## src/rtl/dmem_arbiter.sv

```systemverilog
// -----------------------------------------------------------------------------
// dmem_arbiter
//   Shares the single-port data memory between the CPU MEM stage and a
//   debug/loader port. The CPU normally wins. A debug request that has been
//   blocked for MAX_WAIT cycles is forced through, stalling the CPU for one
//   cycle. The cycle after a forced grant always belongs to the CPU, so
//   neither side can starve. Debug read data comes back registered, one cycle
//   after the grant.
//
//   Optional feature macro: DMEM_ARB_PERF_EN
//     defined   : saturating perf counters for stall cycles and debug grants
//     undefined : perf ports tied to 0, no counter flops
//
// Ports
//   clk, reset        clock, synchronous active-high reset
//   cpu_*             CPU MEM stage request (req/wr_en/op/addr/wdata),
//                     cpu_rdata (combinational memory data), cpu_stall
//   dbg_*             debug request (valid/ready handshake, wr_en/op/addr/
//                     wdata), dbg_rvalid/dbg_rdata registered read return
//   mem_*             to/from data_memory (wr_en/op/addr/data_in, data_out)
//   perf_stall_cnt    cycles with cpu_stall=1
//   perf_dbg_cnt      number of debug grants
//
//   mem_op_t is carried as a plain OP_W-bit vector (size/sign encoding owned
//   by data_memory; the arbiter only steers it).
// -----------------------------------------------------------------------------
module dmem_arbiter #(
    parameter int ADDR_W   = 32,
    parameter int DATA_W   = 32,
    parameter int MAX_WAIT = 8,
    parameter int CNT_W    = 16,
    parameter int OP_W     = 3
) (
    input  logic              clk,
    input  logic              reset,

    input  logic              cpu_req,
    input  logic              cpu_wr_en,
    input  logic [OP_W-1:0]   cpu_op,
    input  logic [ADDR_W-1:0] cpu_addr,
    input  logic [DATA_W-1:0] cpu_wdata,
    output logic [DATA_W-1:0] cpu_rdata,
    output logic              cpu_stall,

    input  logic              dbg_valid,
    output logic              dbg_ready,
    input  logic              dbg_wr_en,
    input  logic [OP_W-1:0]   dbg_op,
    input  logic [ADDR_W-1:0] dbg_addr,
    input  logic [DATA_W-1:0] dbg_wdata,
    output logic              dbg_rvalid,
    output logic [DATA_W-1:0] dbg_rdata,

    output logic              mem_wr_en,
    output logic [OP_W-1:0]   mem_op,
    output logic [ADDR_W-1:0] mem_addr,
    output logic [DATA_W-1:0] mem_data_in,
    input  logic [DATA_W-1:0] mem_data_out,

    output logic [CNT_W-1:0]  perf_stall_cnt,
    output logic [CNT_W-1:0]  perf_dbg_cnt
);

    localparam int WAIT_W = $clog2(MAX_WAIT + 1);
    localparam logic [WAIT_W-1:0] WAIT_MAX = WAIT_W'(MAX_WAIT);

    typedef enum logic {S_NORM, S_CPU_PRI} state_t;

    state_t            state, state_nxt;
    logic [WAIT_W-1:0] wait_cnt;
    logic              grant_dbg;

    // Debug gets the port when the CPU is idle, or when it has waited long
    // enough and the previous cycle was not itself a forced grant.
    assign grant_dbg = !reset && dbg_valid &&
                       (!cpu_req || (state == S_NORM && wait_cnt == WAIT_MAX));

    assign dbg_ready = grant_dbg;
    assign cpu_stall = cpu_req && grant_dbg;
    assign cpu_rdata = mem_data_out;

    // Memory port mux. A stalled CPU store is simply not selected, so it
    // cannot reach memory; it retries once the stall drops.
    always_comb begin
        mem_wr_en   = cpu_req && cpu_wr_en && !reset;
        mem_op      = cpu_op;
        mem_addr    = cpu_addr;
        mem_data_in = cpu_wdata;
        if (grant_dbg) begin
            mem_wr_en   = dbg_wr_en;
            mem_op      = dbg_op;
            mem_addr    = dbg_addr;
            mem_data_in = dbg_wdata;
        end
    end

    // FSM: one-cycle CPU-priority window after every forced grant.
    always_comb begin
        state_nxt = state;
        case (state)
            S_NORM:    if (cpu_req && grant_dbg) state_nxt = S_CPU_PRI;
            S_CPU_PRI: state_nxt = S_NORM;
            default:   state_nxt = S_NORM;
        endcase
    end

    always_ff @(posedge clk) begin
        if (reset) begin
            state      <= S_NORM;
            wait_cnt   <= '0;
            dbg_rvalid <= 1'b0;
            dbg_rdata  <= '0;
        end else begin
            state <= state_nxt;

            if (!dbg_valid || grant_dbg)
                wait_cnt <= '0;
            else if (wait_cnt != WAIT_MAX)
                wait_cnt <= wait_cnt + 1'b1;

            // Memory read is combinational, so data at the grant is final.
            dbg_rvalid <= grant_dbg && !dbg_wr_en;
            if (grant_dbg && !dbg_wr_en)
                dbg_rdata <= mem_data_out;
        end
    end

`ifdef DMEM_ARB_PERF_EN
    logic [CNT_W-1:0] stall_cnt_q, dbg_cnt_q;

    always_ff @(posedge clk) begin
        if (reset) begin
            stall_cnt_q <= '0;
            dbg_cnt_q   <= '0;
        end else begin
            if (cpu_stall && stall_cnt_q != '1)
                stall_cnt_q <= stall_cnt_q + 1'b1;
            if (grant_dbg && dbg_cnt_q != '1)
                dbg_cnt_q <= dbg_cnt_q + 1'b1;
        end
    end

    assign perf_stall_cnt = stall_cnt_q;
    assign perf_dbg_cnt   = dbg_cnt_q;
`else
    assign perf_stall_cnt = '0;
    assign perf_dbg_cnt   = '0;
`endif

endmodule

```

## config.mk

```make
export PLATFORM = asap7
export DESIGN_NAME = dmem_arbiter
export DESIGN_NICKNAME = d
export VERILOG_FILES = /design/src/rtl/dmem_arbiter.sv
export SDC_FILE = /design/constraint.sdc
export NUM_CORES = 1
export LEC_CHECK = 0
export BUFFER_PORTS_ARGS = -buffer_cell BUFx2_ASAP7_75t_R
export CELL_PAD_IN_SITES_DETAIL_PLACEMENT = 1
export CELL_PAD_IN_SITES_GLOBAL_PLACEMENT = 1
export CORE_AREA = 1 1 12.2 18
export CORNER = BC
export CTS_CLUSTER_DIAMETER = 5
export DETAILED_ROUTE_END_ITERATION = 10
export DIE_AREA = 0 0 13.2 19
export PLACE_DENSITY = 0.8
export SYNTH_ARGS = -nofsm -noshare
export SYNTH_HDL_FRONTEND = slang
export SYNTH_SLANG_ARGS = --single-unit
```

## constraint.sdc

```tcl
# times in ps, capacitances in fF
create_clock -name clk -period 180 [get_ports clk]
set_clock_uncertainty 15 [all_clocks]
set_input_delay 18 -clock clk [delete_from_list [all_inputs] [get_ports clk]]
set_output_delay 18 -clock clk [all_outputs]
set_load 2 [all_outputs]
```

==> results of run 1 <==
[tightest hold or removal path, delay by kind of cell]
family / cells / cell delay [ps]
AND/OR/NAND/NOR: 1 / 12
buffers and inverters: 3 / 40
[logic make-up (layout without fill, tap and decap cells)]
kind of cell    after synthesis  count (layout)  synth area share [%]
compound gates              202             202                 47.20
buf+inv                     134             464                 21.52
flops                        38              38                 26.09
simple gates                 20              21                 4.325
xor+xnor                      2               2                0.7552
other cells                   1              32                0.1030
[metrics by stage]
stage | utilization, % | instances | setup WS (ps)
after global placement | 35.59 | 795 | -9.958
final | 40.26 | 883 | -59.17
after global routing | 40.26 | 883 | -64.80
after detailed placement | 35.59 | 795 | -12.21
after CTS | 39.90 | 880 | -57.05
after floorplan | - | 428 | -12.07
[cell type report]
cell class	instances	area, µm²	area share, %
Tie cell	32	1.400	1.867
Sequential cell	38	11.10	14.80
Inverter	37	1.618	2.159
Clock buffer	7	0.6561	0.8751
Multi-Input combinational cell	225	22.44	29.93
Timing Repair Buffer	420	34.15	45.55
Tap cell	124	3.616	4.823
[per-layer routing]
layer	wire length [µm]	up-vias	GRT usage, %
M7	0	-	0
M2	643	2554	15.81
M4	263	153	5.279
M1	-	1996	-
M5	159	0	4.697
M3	953	466	18.97
M6	0	0	0
[layout by cell type, fill, tap and decap left out]
cell type / netlist / final
AND2x2: 5 / 5
AND2x4: 1 / 1
AND2x6: 0 / 1
AND3x1: 5 / 5
AND4x1: 2 / 2
AO21x1: 90 / 90
AO21x2: 9 / 9
AO31x2: 1 / 1
AO32x1: 1 / 1
BUFx12f: 2 / 5
BUFx2: 90 / 342
BUFx3: 5 / 49
BUFx4: 0 / 5
BUFx4f: 0 / 1
BUFx6f: 0 / 25
DFFHQNx1: 38 / 37
DFFHQNx2: 0 / 1
INVx1: 37 / 37
NAND2x1: 5 / 4
NAND2x2: 0 / 1
OA211x2: 32 / 32
OA21x2: 67 / 67
OA31x2: 1 / 1
OAI21x1: 1 / 1
OR3x1: 2 / 2
TIELOx1: 1 / 32
XNOR2x2: 1 / 1
XOR2x2: 1 / 1
[final timing paths]
check	from	end	slack (ps)	cells after the start
hold / removal	cpu_req	wait_cnt[0]	4	4
hold reg to reg	wait_cnt[2]	wait_cnt[2]	47	3
setup / recovery	wait_cnt[0]	mem_addr[10]	-59	6
setup reg to reg	wait_cnt[2]	dbg_rdata[15]	-28	9
[synth_stat cells (2+ instances only)]
master	instances	share of area [%]
AO21x1	90	19
BUFx2	90	15
OA21x2	67	16
DFFHQNx1	38	26
INVx1	37	3.8
OA211x2	32	8.8
AO21x2	9	2.2
AND2x2	5	1.0
AND3x1	5	1.0
BUFx3	5	1.0
NAND2x1	5	1.0
AND4x1	2	0.48
BUFx12f	2	1.2
OR3x1	2	0.41
[registers in the layout, indices dropped and copies added (netlist names)]
signal / count
dbg_rdata: 32
dbg_rvalid: 1
state: 1
wait_cnt: 4
[report_power, final]
group | internal (mW) | switching (mW) | total, mW | leakage (nW)
registers | 0.337 | 0.00469 | 0.341 | 6.25
clock network | 0.0810 | 0.103 | 0.184 | 0.468
logic | 0.295 | 0.206 | 0.501 | 39.8
[what timing repair did]
item	in CTS	in global routing
hold buffers	69	0
setup buffers	5	2
pin swaps	23	13
endpoints found under the setup margin	102	104
gates resized for setup	52	24
hold endpoints to repair	35	0
cloned	4	4
==> results.yml, run 1 <==
timing:
  hold_viol_final: 0
  worstMarginPinSlew_ps: 54.87
  holdWs_ps: 3.573
  postLayoutSetupSlackWorst_ps: -59.17
  slew-limit-headroom_pct: 82.85
  tns_ps: -4600
  max_freq_mhz: 4181
  period_share_pct: 132.9
  setup_viol: 102
  rsz0062_at_grt: "yes"
  finalCriticalPeriod_ps: 239.2
  drv_slew: 0
floorplan:
  coreArea_um2: 186.2
  ios: 339
  initial_utilization_pct: 22.81
  die_w_um: 13.20
  die-area_um2: 250.8
  rows: 62
  die_h_um: 19
final_layout:
  drive_above_1_share_pct: 72.20
  syn2layout_area_growth_pct: 76.52
  final_nets: 931
  fin_area_um2: 74.97
  fillers: 1325
  antennaDiodeCount: 0
drt:
  drtIter0Drc: 57
  drc: 0
  drt-vias-per-instance: 5.854
  ant_nets: 0
  wl_um: 2020
  wire_per_inst_um: 2.288
  first_pass_iters: 3
  vias: 5169
clock_tree:
  cts_buffer_depth: 2
  clk_pin_slew_worst_paths_ps: 16
  cts_tree: "done"
  htreeDepth: 2
  clock_latency_ps: 41
  cts_sinks: 38
  cts-root-buf: "BUFx4"
  cts_made_buffers: 5
grt:
  grt_max_degree: 34
  grt_use_total_pct: 9.132
  gr-total-overflow: 0
  grt_pass1_wl_um: 2890
  grt_pass1_vias: 5214
worst_setup_path:
  critPathBufInv: 2
  worstSetupStartpointType: "flop"
  end_kind: "primary output"
  crit_arrival_ps: 206
  crit_type: "flop to primary output"
  crit_slowest_cell: "DFFHQNx2"
  crit_fanout: 30
  critical-path-max-stage-delay_ps: 46
  crit_family: "compound AO/OA/AOI/OAI gates"
  crit_chain: "NAND2x1 -> OA31x2 -> BUFx12f -> OA21x2 -> AO21x1 -> BUFx2"
  worstPathRequired_ps: 147
synthesis:
  synth_warnings: 1
  seq_area_frac_synth_pct: 26.09
  syn_inst: 397
  syn_area_per_cell_um2: 0.1070
  yosys_register_bits: 38
  async_flop_share_pct: 0
  synth_flop_cell: "DFFHQNx1"
  netlist_area_um2: 42.47
  yosysUniqueCellTypes: 22
power_and_ir_drop:
  ir_worst_vdd_mv: 4.149
  powerDensity_nw_per_um2: 13690
  p_leak_nw: 46.50
  p_total_mw: 1.026
place:
  dp_hpwl_um: 1510
  place_area_um2: 66.27
  io_buffers: 306
  gp_congestion: 0.5725
outcome:
  status: "finished, violations left"
  violations: "setup timing"
worst_hold_path:
  holdCritPathClass: "input port to flop"
job:
  max_cap_violations: 0
Note: power is estimated with default switching activity, not from simulation.
==> run 2: changes to the inputs <==
- ABC_AREA: unset -> 1
- CORE_AREA: 1 1 12.2 18 -> 1 1 12.8 18.8
- DIE_AREA: 0 0 13.2 19 -> 0 0 13.8 19.8
- PLACE_DENSITY: 0.8 -> 0.79
==> run 2 against run 1 <==
The run still ends with setup timing unresolved. First-iteration DRC count increased by 49%. Flip-flop and latch count unchanged. Sequential power fell by 4%. Final cell count up 14%. Synthesized cell count grew 25%. Non-clock buffer count grew 20. Maximum frequency is 6.6% lower. Global-route usage decreased by 0.76 points. Combinational power shrank 7.4%. Critical endpoint is now mem_data_in[0].
==> results.yml, run 2 <==
power_and_ir_drop:
  p_int_uw: 646.8
  sw_frac_of_total_pct: 33.76
  clockPowerShare_pct: 18.8
  ir_worst_vdd_mv: 2.969
  comb_power_share_pct: 47.5
  p_sw_uw: 329.7
  powerDensity_nw_per_um2: 11250
  p_leak_nw: 55.67
  p_seq_share_pct: 33.6
  p_total_uw: 976.6
floorplan:
  die_h_um: 19.80
  initial_utilization_pct: 24.53
  die_w_um: 13.80
  die-area_um2: 273.2
  rows: 65
  coreArea_um2: 206.6
  ios: 339
clock_tree:
  cts_made_buffers: 5
  clock_latency_ps: 42
  cts_buffer_depth: 2
  htreeDepth: 2
  cts_tree: "done"
  clk_pin_slew_worst_paths_ps: 17
  cts_sinks: 38
  cts-root-buf: "BUFx4"
drt:
  wire_per_inst_um: 2.027
  route.m4.wl_um: 275
  drc: 0
  first_pass_iters: 4
  drtIter0Drc: 85
  drt-vias-per-instance: 5.462
  vias: 5506
  wl_um: 2043
  ant_nets: 0
  wl_m2_um: 637
  route.m3.wl_um: 962
outcome:
  violations: "setup timing"
  status: "finished, violations left"
worst_setup_path:
  crit_type: "flop to primary output"
  worstPathRequired_ps: 147
  crit_arrival_ps: 223
  end_kind: "primary output"
  crit_fanout: 11
  worstSetupStartpointType: "flop"
synthesis:
  synth.most_common_cell: "INVx1"
  yosys_register_bits: 38
  synth_top_area_share_pct: 21.86
  synthTopCellsByArea: "DFFHQNx1 (22%), NOR2x1 (12%), AO21x1 (12%)"
  syn_inst: 498
  synth_warnings: 1
  synth_flop_cell: "DFFHQNx1"
  synth_common_cells: "INVx1 (107), BUFx2 (74), NOR2x1 (71)"
  syn_area_per_cell_um2: 0.1018
  seq_area_frac_synth_pct: 21.86
  async_flop_share_pct: 0
  yosys.area.top_type: "DFFHQNx1"
  yosysUniqueCellTypes: 23
  netlist_area_um2: 50.68
grt:
  grt_use_total_pct: 8.377
  grt_max_degree: 33
  grt_pass1_vias: 5407
  gr-total-overflow: 0
  grt_pass1_wl_um: 2879
final_layout:
  final_cell_mix: "BUFx2 (350), INVx1 (107), AO21x1 (67)"
  final_common_cell: "BUFx2"
  largest_reg_flops: 32
  antennaDiodeCount: 0
  regMostFlops: "dbg_rdata"
  top_regs: "dbg_rdata: 32 flops, wait_cnt: 4 flops"
  drive_above_1_share_pct: 53.76
  syn2layout_area_growth_pct: 71.26
  final_nets: 1051
job:
  max_cap_violations: 0
timing:
  slew-limit-headroom_pct: 64.00
  finalCriticalPeriod_ps: 256.2
  max_freq_mhz: 3903
  rsz0062_at_grt: "yes"
  hold_viol_final: 0
  period_share_pct: 142.3
  postLayoutSetupSlackWorst_ps: -76.18
  tns_ps: -5794
  worstMarginPinSlew_ps: 115.2
  drv_slew: 0
  setup_viol: 102
place:
  io_buffers: 306
  gp_congestion: 0.6379
  dp_hpwl_um: 1500
worst_hold_path:
  holdCritPathClass: "input port to flop"
run 2: cell count changes in the layout (fill, tap and decap cells not counted), sizes merged, moves of 5 or more:
cell	change
INV	+72
NOR2	+71
OA21	-66
AOI21	+33
NAND3	+33
AO21	-32
OA211	-32
OAI21	+32
BUF	+19
AND2	-5
run 2: timing repair:
item / 4_1_cts / 5_1_grt
setup endpoints to repair: 101 / 102
hold endpoints to repair: 36 / 0
gates cloned: 5 / 9
hold buffers: 67 / 0
setup buffers: 9 / 16
gates resized for setup: 29 / 77
pin swaps: 2 / 10
run 2: critical path, stage by stage, from the launching register on:
cell and delay, ps:
DFFHQNx1 40, INVx1 8, NAND2x1 12, NOR3x1 13
OAI21x1 22, BUFx3 24, BUFx12f 17, NOR2x1 8
AO21x1 16, BUFx2 16
run 2: routing by layer:
layer / up-vias / track usage [%] / part of all wire, %
M1: 2186 / - / -
M2: 2702 / 14.24 / 31
M3: 456 / 17.75 / 47
M4: 158 / 5.054 / 13
M5: 2 / 3.893 / 8.1
M6: 2 / 0 / 0
M7: - / 0 / 0.15
run 2: through the flow:
| step | hold WS, ps | instance area, µm² | worst slack (ps) | instances | util (%) |
|---|---|---|---|---|---|
| after floorplan | 3.008 | 52.18 | -13.77 | 529 | - |
| after global placement | 24.21 | 73.70 | -26.97 | 901 | 35.67 |
| after detailed placement | 24.67 | 73.70 | -29.89 | 901 | 35.67 |
| after CTS | 0.8130 | 81.85 | -71.44 | 987 | 39.62 |
| after global routing | 2.164 | 86.79 | -85.54 | 1008 | 42.01 |
| final | 2.524 | 86.79 | -76.18 | 1008 | 42.01 |
run 2: worst paths after layout:
path                                       start        endpoint  slack (ps)  cells past startpoint
worst max-delay path                 wait_cnt[3]  mem_data_in[0]         -76                      9
worst min-delay path            mem_data_out[31]   dbg_rdata[31]           3                      5
worst max register to register       wait_cnt[3]   dbg_rdata[17]         -32                     10
worst min register to register     dbg_rdata[28]   dbg_rdata[28]          29                      3
run 2: cell families after synthesis:
logic type / after synthesis / share of synthesized area, %
flops: 38 / 21.86
other cells: 1 / 0.08631
simple gates: 117 / 25.49
compound gates: 135 / 27.30
xor+xnor: 1 / 0.3165
buf+inv: 206 / 24.94
run 2: area by class of cell:
| cell class | count | area [µm²] |
|---|---|---|
| timing repair buffer | 440 | 36.65 |
| fill | 1510 | 119.8 |
| sequential | 38 | 11.08 |
| inverter | 109 | 4.797 |
| clock buffer | 6 | 0.6269 |
| tie | 32 | 1.400 |
| tap | 130 | 3.791 |
| multi-input combinational | 253 | 28.45 |
run 2: power by group through the flow:
| stage | Combinational (mW) | Clock (mW) | Sequential [mW] |
|---|---|---|---|
| 2_1_floorplan | 0.228 | 0 | 0.340 |
| 3_3_place_gp | 0.377 | 0 | 0.340 |
| 3_5_place_dp | 0.379 | 0 | 0.340 |
| 4_1_cts | 0.427 | 0.190 | 0.328 |
| 5_1_grt | 0.484 | 0.196 | 0.328 |
| 6_report | 0.464 | 0.184 | 0.329 |
==> run 3: changes to the inputs <==
- CORE_AREA: 1 1 12.8 18.8 -> 1 1 16.2 14.9
- DIE_AREA: 0 0 13.8 19.8 -> 0 0 17.2 15.9
==> run 3 against run 2 <==
The flow still finishes with violations (setup timing). Maximum frequency up 1.0%. Register-to-register slack better by 8 ps. Die area hardly changed. Core utilization is 2.3 points lower. Clock power barely moved. Cell area shrank 4.5%. Flip-flop and latch count unchanged. Critical path type unchanged.
==> results.yml, run 3 (synthesis gave the netlist of run 2 again) <==
outcome:
  status: "finished, violations left"
  violations: "setup timing"
timing:
  drv_slew: 0
  slew-limit-headroom_pct: 59.96
  max_freq_mhz: 3943
  period_share_pct: 140.9
  postLayoutSetupSlackWorst_ps: -73.60
  tns_ps: -5347
  finalCriticalPeriod_ps: 253.6
  setup_viol: 102
  rsz0062_at_grt: "yes"
  worstMarginPinSlew_ps: 128.1
  hold_viol_final: 0
clock_tree:
  cts_sinks: 38
  clk_pin_slew_worst_paths_ps: 18
  cts_tree: "done"
  htreeDepth: 2
  clock_latency_ps: 41
  cts-root-buf: "BUFx4"
  cts_made_buffers: 5
  cts_buffer_depth: 2
floorplan:
  ios: 339
  rows: 51
  die_w_um: 17.20
  coreArea_um2: 208.9
  initial_utilization_pct: 24.26
  die-area_um2: 273.5
  die_h_um: 15.90
worst_setup_path:
  rr_worst_depth: 10
  crit_type: "flop to primary output"
  critPathBufInv: 4
  crit_fanout: 13
  crit_family: "buffers and inverters"
  crit_end: "mem_addr[31]"
  ff2ff_setup_slack_ps: -23
  crit_chain: "INVx1 -> NAND2x1 -> NOR3x1 -> OAI21x1 -> BUFx6f -> BUFx6f -> NOR2x1 -> AO21x1 -> BUFx2"
  end_kind: "primary output"
  crit_path_frequent_cell: "BUFx6f"
  crit_slowest_cell: "DFFHQNx1"
  crit_arrival_ps: 221
  regToRegStartpoint: "wait_cnt[3]"
  worstPathRequired_ps: 147
  critical-path-max-stage-delay_ps: 41
  worstSetupStartpointType: "flop"
  rr_endpoint: "dbg_rdata[18]"
  worstSetupStartpoint: "wait_cnt[3]"
  crit_cells: 9
drt:
  drc: 0
  drt-vias-per-instance: 5.600
  wl_um: 1965
  highest_layer: "M5"
  route.m3.wl_um: 840
  wire_per_inst_um: 2.045
  route.m4.wl_um: 287
  drtIter0Drc: 118
  vias: 5382
  first_pass_iters: 4
  wl_m2_um: 683
  ant_nets: 0
final_layout:
  antennaDiodeCount: 0
  final_common_cell: "BUFx2"
  final_cell_mix: "BUFx2 (334), INVx1 (107), AO21x1 (67)"
  syn2layout_area_growth_pct: 63.52
  regMostFlops: "dbg_rdata"
  drive_above_1_share_pct: 51.80
  final_nets: 1032
  largest_reg_flops: 32
  top_regs: "dbg_rdata: 32 flops, wait_cnt: 4 flops"
  final_util_pct: 39.66
  final_cell_count_no_fill: 961
job:
  max_cap_violations: 0
grt:
  grt_use_total_pct: 8.341
  grt_pass1_wl_um: 2891
  grt_max_degree: 33
  gr-total-overflow: 0
  grt_pass1_vias: 5413
worst_hold_path:
  holdCritPathClass: "input port to flop"
place:
  gp_congestion: 0.5603
  io_buffers: 306
  pre_cts_ws_ps: -29.78
  numPlacedInstances: 871
  dp_hpwl_um: 1516
power_and_ir_drop:
  p_total_uw: 960.6
  p_leak_nw: 52.09
  ir_worst_vdd_mv: 3.641
  powerDensity_nw_per_um2: 11590
-- run 3: cell types whose count changed in the layout (fill, tap and decap cells not counted), sizes merged --
| cell | change |
|---|---|
| BUF | -19 |
-- run 3: worst min-delay path by stage --
stage / start / to / slack, ps / depth (start not counted)
final: mem_data_out[5] / dbg_rdata[5] / 3 / 5
after floorplan: cpu_req / state / 3 / 1
after global placement: mem_data_out[5] / dbg_rdata[5] / 24 / 3
after global routing: mem_data_out[31] / dbg_rdata[31] / 3 / 5
after detailed placement: mem_data_out[26] / dbg_rdata[26] / 25 / 3
after CTS: mem_data_out[9] / dbg_rdata[9] / 2 / 5
-- run 3: power by group --
group / switching [mW] / total [mW] / leakage, nW / internal [mW]
logic: 0.216 / 0.447 / 45.4 / 0.231
clock network: 0.106 / 0.186 / 0.468 / 0.0804
registers: 0.00194 / 0.328 / 6.25 / 0.326
-- run 3: area by class of cell --
class,instances,area (µm²)
multi-input cells,253,27.64
repair buffers,421,34.35
inverters,109,4.797
flip-flops and latches,38,11.08
tie cells,32,1.400
fillers,1523,126.1
clock buffers,6,0.6269
well taps,102,2.974
-- run 3: per-stage QoR --
stage	cell area, µm²	hold slack (ps)
2_1_floorplan	52.18	3.008
3_3_place_gp	72.65	24.39
3_5_place_dp	72.65	24.63
4_1_cts	81.58	2.447
5_1_grt	82.87	2.787
6_report	82.87	2.908
-- run 3: per-layer routing --
metal	up-vias	track usage [%]
M4	161	5.827
M1	2151	-
M6	0	0
M7	-	0
M3	425	16.20
M5	0	3.107
M2	2645	15.77
-- run 3: worst min-delay path, cell delays in order --
cell and delay (ps):
BUFx2 10, BUFx2 13, BUFx2 13, NAND3x1 11, AOI21x1 7
-- run 3: timing repair --
item / in CTS / in global routing
hold endpoints to repair: 37 / 0
gates cloned: 3 / 2
hold buffers: 67 / 0
resized for setup: 51 / 37
pin swaps: 4 / 4
endpoints found under the setup margin: 102 / 103
setup buffers: 12 / 4
